### src/rtl/vga_timing_pkg.sv
// Shared VGA 640x480@60 timing constants and types for the sync generator and
// the pattern blocks that decode colour from its counters.
package vga_timing_pkg;

  localparam int unsigned CntWidth = 10;

  localparam int unsigned DefHTotal    = 800;
  localparam int unsigned DefHSync     = 96;
  localparam int unsigned DefHActStart = 144;
  localparam int unsigned DefHActEnd   = 784;

  localparam int unsigned DefVTotal    = 525;
  localparam int unsigned DefVSync     = 2;
  localparam int unsigned DefVActStart = 35;
  localparam int unsigned DefVActEnd   = 515;

  typedef logic [3:0] colour_t;

endpackage

### src/rtl/pixel_tick_gen.sv
// Divides the system clock down to a one-clk pixel-enable pulse every CLK_DIV clocks;
// the first pulse lands in the CLK_DIV-th clock after reset release.
module pixel_tick_gen #(
  parameter int unsigned CLK_DIV = 4
) (
  input  logic clk,
  input  logic rst_n,
  output logic o_pixel_tick
);

  localparam int unsigned DivW = (CLK_DIV > 2) ? $clog2(CLK_DIV) : 1;
  localparam logic [DivW-1:0] DivLast = DivW'(CLK_DIV - 1);

  logic [DivW-1:0] r_div;
  logic [DivW-1:0] w_div_next;
  logic            r_tick;

  always_comb begin
    w_div_next = r_div + 1'b1;
    if (r_div == DivLast) begin
      w_div_next = '0;
    end
  end

  // Registered tick tracks the divider value it will hold, so the pulse is glitch-free.
  always_ff @(posedge clk or negedge rst_n) begin
    if (!rst_n) begin
      r_div  <= '0;
      r_tick <= 1'b0;
    end else begin
      r_div  <= w_div_next;
      r_tick <= (w_div_next == DivLast);
    end
  end

  assign o_pixel_tick = r_tick;

endmodule

### src/rtl/vga_sync_gen.sv
// VGA timing master: pixel-tick driven H/V counters plus a registered output stage that
// blanks pattern colour and emits active-low syncs one pixel tick behind the counters.
module vga_sync_gen
  import vga_timing_pkg::*;
#(
  parameter int unsigned CLK_DIV     = 4,
  parameter int unsigned H_TOTAL     = DefHTotal,
  parameter int unsigned H_SYNC      = DefHSync,
  parameter int unsigned H_ACT_START = DefHActStart,
  parameter int unsigned H_ACT_END   = DefHActEnd,
  parameter int unsigned V_TOTAL     = DefVTotal,
  parameter int unsigned V_SYNC      = DefVSync,
  parameter int unsigned V_ACT_START = DefVActStart,
  parameter int unsigned V_ACT_END   = DefVActEnd
) (
  input  logic        clk,
  input  logic        rst_n,
  input  colour_t     Red_In,
  input  colour_t     Green_In,
  input  colour_t     Blue_In,
  output logic [15:0] H_Counter_Value,
  output logic [15:0] V_Counter_Value,
  output logic        pixel_tick,
  output logic        frame_start,
  output logic        video_on,
  output logic        Hsync,
  output logic        Vsync,
  output colour_t     Red,
  output colour_t     Green,
  output colour_t     Blue
);

  localparam logic [CntWidth-1:0] HLast     = CntWidth'(H_TOTAL - 1);
  localparam logic [CntWidth-1:0] VLast     = CntWidth'(V_TOTAL - 1);
  localparam logic [CntWidth-1:0] HSyncEnd  = CntWidth'(H_SYNC);
  localparam logic [CntWidth-1:0] VSyncEnd  = CntWidth'(V_SYNC);
  localparam logic [CntWidth-1:0] HActStart = CntWidth'(H_ACT_START);
  localparam logic [CntWidth-1:0] HActEnd   = CntWidth'(H_ACT_END);
  localparam logic [CntWidth-1:0] VActStart = CntWidth'(V_ACT_START);
  localparam logic [CntWidth-1:0] VActEnd   = CntWidth'(V_ACT_END);

  logic                w_tick;
  logic [CntWidth-1:0] r_h;
  logic [CntWidth-1:0] r_v;
  logic                w_h_last;
  logic                w_v_last;
  logic                w_act;

  logic    r_hsync;
  logic    r_vsync;
  logic    r_video_on;
  colour_t r_red;
  colour_t r_green;
  colour_t r_blue;

  pixel_tick_gen #(
    .CLK_DIV(CLK_DIV)
  ) u_pixel_tick_gen (
    .clk         (clk),
    .rst_n       (rst_n),
    .o_pixel_tick(w_tick)
  );

  assign w_h_last = (r_h == HLast);
  assign w_v_last = (r_v == VLast);

  always_ff @(posedge clk or negedge rst_n) begin
    if (!rst_n) begin
      r_h <= '0;
      r_v <= '0;
    end else if (w_tick) begin
      if (w_h_last) begin
        r_h <= '0;
        r_v <= w_v_last ? '0 : r_v + 1'b1;
      end else begin
        r_h <= r_h + 1'b1;
      end
    end
  end

  assign w_act = (r_h >= HActStart) && (r_h < HActEnd) &&
                 (r_v >= VActStart) && (r_v < VActEnd);

  // Output stage samples the counters as they stood during the tick, hence one tick of lag.
  always_ff @(posedge clk or negedge rst_n) begin
    if (!rst_n) begin
      r_hsync    <= 1'b1;
      r_vsync    <= 1'b1;
      r_video_on <= 1'b0;
      r_red      <= '0;
      r_green    <= '0;
      r_blue     <= '0;
    end else if (w_tick) begin
      r_hsync    <= !(r_h < HSyncEnd);
      r_vsync    <= !(r_v < VSyncEnd);
      r_video_on <= w_act;
      r_red      <= w_act ? Red_In   : '0;
      r_green    <= w_act ? Green_In : '0;
      r_blue     <= w_act ? Blue_In  : '0;
    end
  end

  assign H_Counter_Value = {{(16 - CntWidth){1'b0}}, r_h};
  assign V_Counter_Value = {{(16 - CntWidth){1'b0}}, r_v};
  assign pixel_tick      = w_tick;
  assign frame_start     = w_tick & w_h_last & w_v_last;
  assign video_on        = r_video_on;
  assign Hsync           = r_hsync;
  assign Vsync           = r_vsync;
  assign Red             = r_red;
  assign Green           = r_green;
  assign Blue            = r_blue;

endmodule

### config.mk
export PLATFORM = asap7
export DESIGN_NAME = vga_sync_gen
export DESIGN_NICKNAME = d
export VERILOG_FILES = /design/src/rtl/vga_timing_pkg.sv /design/src/rtl/pixel_tick_gen.sv /design/src/rtl/vga_sync_gen.sv
export SDC_FILE = /design/constraint.sdc
export NUM_CORES = 1
export LEC_CHECK = 0
export ABC_AREA = 1
export BUFFER_PORTS_ARGS = -buffer_cell BUFx2_ASAP7_75t_R
export CORE_ASPECT_RATIO = 0.9
export CORE_MARGIN = 1
export CORE_UTILIZATION = 58
export CORNER = BC
export DETAILED_ROUTE_END_ITERATION = 8
export GPL_TIMING_DRIVEN = 0
export PLACE_DENSITY = 0.91
export REMOVE_ABC_BUFFERS = 1
export SYNTH_ARGS = -nofsm -noshare
export SYNTH_HDL_FRONTEND = slang
export SYNTH_HIERARCHICAL = 1
export SYNTH_MINIMUM_KEEP_SIZE = 0
export SYNTH_SLANG_ARGS = --single-unit
### constraint.sdc
# times in ps, capacitances in fF
create_clock -name clk -period 340 [get_ports clk]
set_input_delay 51 -clock clk [delete_from_list [all_inputs] [get_ports clk]]
set_output_delay 51 -clock clk [all_outputs]
set_load 10 [all_outputs]
==> run_results.csv <==
group,metric,value,unit
placed_design,gp_congestion,0.5693,
clock_tree,cts_tree,"done",
global_route,first_global_vias,2018,
drt,drt-pass1-iter-count,3,
clock_tree,path_clk_slew,26,ps
critical_path,path_class,"flop to output pin",
clock_tree,clk_latency,39,ps
critical_path,cp_max_fo,10,
synthesis,syn-cell-area,32.69,um^2
global_route,grt_overflow,0,
critical_path,startpoint_type,"flop",
synthesis,synth_cell_types,32,
power_and_ir_drop,vdd_drop_max,1.702,mV
global_route,grt_first_pass_wirelength,883,um
power_and_ir_drop,total_power,200.9,uW
timing,rsz0062_at_grt,"false",
synthesis,synth_seq_area_share,0.4407,
final_layout,drive_gt1_frac,0.3108,
floorplan,die_area,90.43,um^2
floorplan,rows,26,
clock_tree,clock-root-buffer,"BUFx2",
synthesis,ys_ff_latch,38,
power_and_ir_drop,p_leak,0.01893,uW
timing,setup_viol,0,
synthesis,syn_avg_cell_area,0.1391,um^2
drt,vias,2078,
timing,slew_headroom,0.5935,
floorplan,die_y,9.122,um
synthesis,synth_warnings,33,
drt,ant_nets,0,
timing,tns,0,ps
timing,post-route-period-util,0.8324,
critical_path,cp_data_required_time,289,ps
final_layout,final_nets,338,
drt,drtIter0Drc,30,
placed_design,port_buffers,50,
drt,route.detailed.drc,0,
clock_tree,ctsHtreeMaxLevel,2,
drt,wire_per_inst,1.387,um
drt,via_per_inst,5.512,
critical_path,worstPathArrival,232,ps
floorplan,pin_count,63,
floorplan,die_w,9.913,um
timing,fin_ws,56.98,ps
drt,finalWirelength,523,um
clock_tree,cts_sinks,38,
timing,finalClockSkew,4.080,ps
placed_design,place_ws,100.6,ps
synthesis,synthCells,235,
clock_tree,cts_made_buffers,5,
min_path,min_path_type,"primary input to flop",
synthesis,synth_top_area_share,0.4407,
floorplan,start_util,0.5906,
min_path,holdPathStages,3,
global_route,grt_max_degree,39,
timing,worst_pin_slew,130.1,ps
clock_tree,cts-resized-gates,0,
critical_path,cp-end-kind,"output pin",
final_layout,final_cell_mix,"BUFx2 (57), INVx1 (48), DFFASRHQNx1 (38), TIEHIx1 (38), NAND2x1 (25)",
timing,hold_ws,20.19,ps
critical_path,ff2ff_path_depth,6,
synthesis,synth_top_cell_by_area,"DFFASRHQNx1",
timing,max_freq,3533,MHz
final_layout,antenna_cells,0,
clock_tree,clk_path_buf_depth,2,
timing,report.final.slew_viol_count,0,
global_route,track_usage,0.07402,
final_layout,area_growth,19.81,%
outcome,status,"complete, no violations",
final_layout,layout_commonest_cell,"BUFx2",
timing,final-hold-violation-count,0,
clock_tree,ctsHoldBuffers,0,
clock_tree,postCtsSetupBuffers,0,
synthesis,ys_top_cells_by_area,"DFFASRHQNx1 (44%), NAND2x1 (6.7%), INVx1 (6.4%), OAI21x1 (5.0%), NOR2x1 (4.5%)",
floorplan,core_region_area,55.35,um^2
job,drv_cap,0,
timing,period_minus_slack,283.0,ps
placed_design,dp_hpwl,418.3,um
power_and_ir_drop,powerDensity,5129,nW/um^2
## registers in the layout, indices dropped and copies added, names as in the netlist
register and cells:
Red 4, Vsync 1, r_v 10, Blue 4
Hsync 1, r_h 10, Green 4, u_pixel_tick_gen/o_pixel_tick 1
u_pixel_tick_gen/r_div 2, video_on 1
## critical path, cell delays in order, from the launching register on
cell	delay, ps
DFFASRHQNx1	42
INVx1	32
NAND3x2	35
NOR2x2	31
AND5x1	25
BUFx2	25
## layer usage
layer | track usage | vias to the layer above | wire length (um) | share of wire
M5 | 0.02479 | 0 | 19 | 0.036
M1 | - | 815 | - | -
M7 | 0 | - | 0 | 0
M4 | 0.04305 | 36 | 66 | 0.13
M6 | 0 | 0 | 0 | 0
M2 | 0.1572 | 1100 | 186 | 0.36
M3 | 0.1407 | 127 | 251 | 0.48
## area by class of cell
cell class	instances	area (um^2)
Clock buffer	7	0.5103
Clock inverter	1	0.07290
Fill cell	300	16.18
Inverter	55	2.595
Multi-Input combinational cell	124	14.23
Sequential cell	38	14.41
Tap cell	52	1.516
Tie cell	50	2.187
Timing Repair Buffer	50	3.645
## stage by stage
stage / std cells / util / area, um^2
finish: 377 / 0.7076 / 39.16
global route: 377 / 0.7076 / 39.16
CTS: 377 / 0.7076 / 39.16
detailed placement: 369 / 0.6971 / 38.58
global placement: 369 / 0.6971 / 38.58
floorplan: 267 / - / 33.42
## cells in the mapped netlist, drive strengths merged
cell type,instances
AND5,2
NOR2,24
NAND2,33
OA22,1
AND2,8
NOR3,5
AOI22,1
DFFASRHQN,38
OR4,1
OAI21,14
OA21,3
OA211,1
INV,55
BUF,15
NAND3,5
AOI21,4
TIELO,1
XOR2,8
TIEHI,2
AND3,2
AO21,9
AOI211,2
XNOR2,1
## report_power, final
group	switching, uW	leakage [uW]	internal (uW)
clock network	54.5	0.000353	29.0
logic	20.0	0.0147	3.00
registers	0	0.00388	94.4
total	74.5	0.0189	126
## path summary, 6_finish.rpt
| check | from | end | slack [ps] |
|---|---|---|---|
| max | u_pixel_tick_gen/o_pixel_tick$_DFF_PN0_ | frame_start | 57 |
| min | Red_In[3] | Red[3]$_DFFE_PN0P_ | 20 |
| max reg2reg | u_pixel_tick_gen/o_pixel_tick$_DFF_PN0_ | r_v[7]$_DFFE_PN0P_ | 127 |
| min reg2reg | video_on$_DFFE_PN0P_ | video_on$_DFFE_PN0P_ | 38 |
| max in group asynchronous | rst_n | Hsync$_DFFE_PN1P_ | 254 |
| min in group asynchronous | rst_n | r_v[8]$_DFFE_PN0P_ | 30 |
## kinds of logic (layout without fill, tap and decap cells)
logic type / Yosys count / after routing / synth area share
xor+xnor: 9 / 9 / 0.04505
flops: 38 / 38 / 0.4407
buf+inv: 70 / 113 / 0.1200
other cells: 3 / 50 / 0.004014
simple gates: 80 / 80 / 0.2694
compound gates: 35 / 35 / 0.1209
Power figures use the tool's default switching activity.
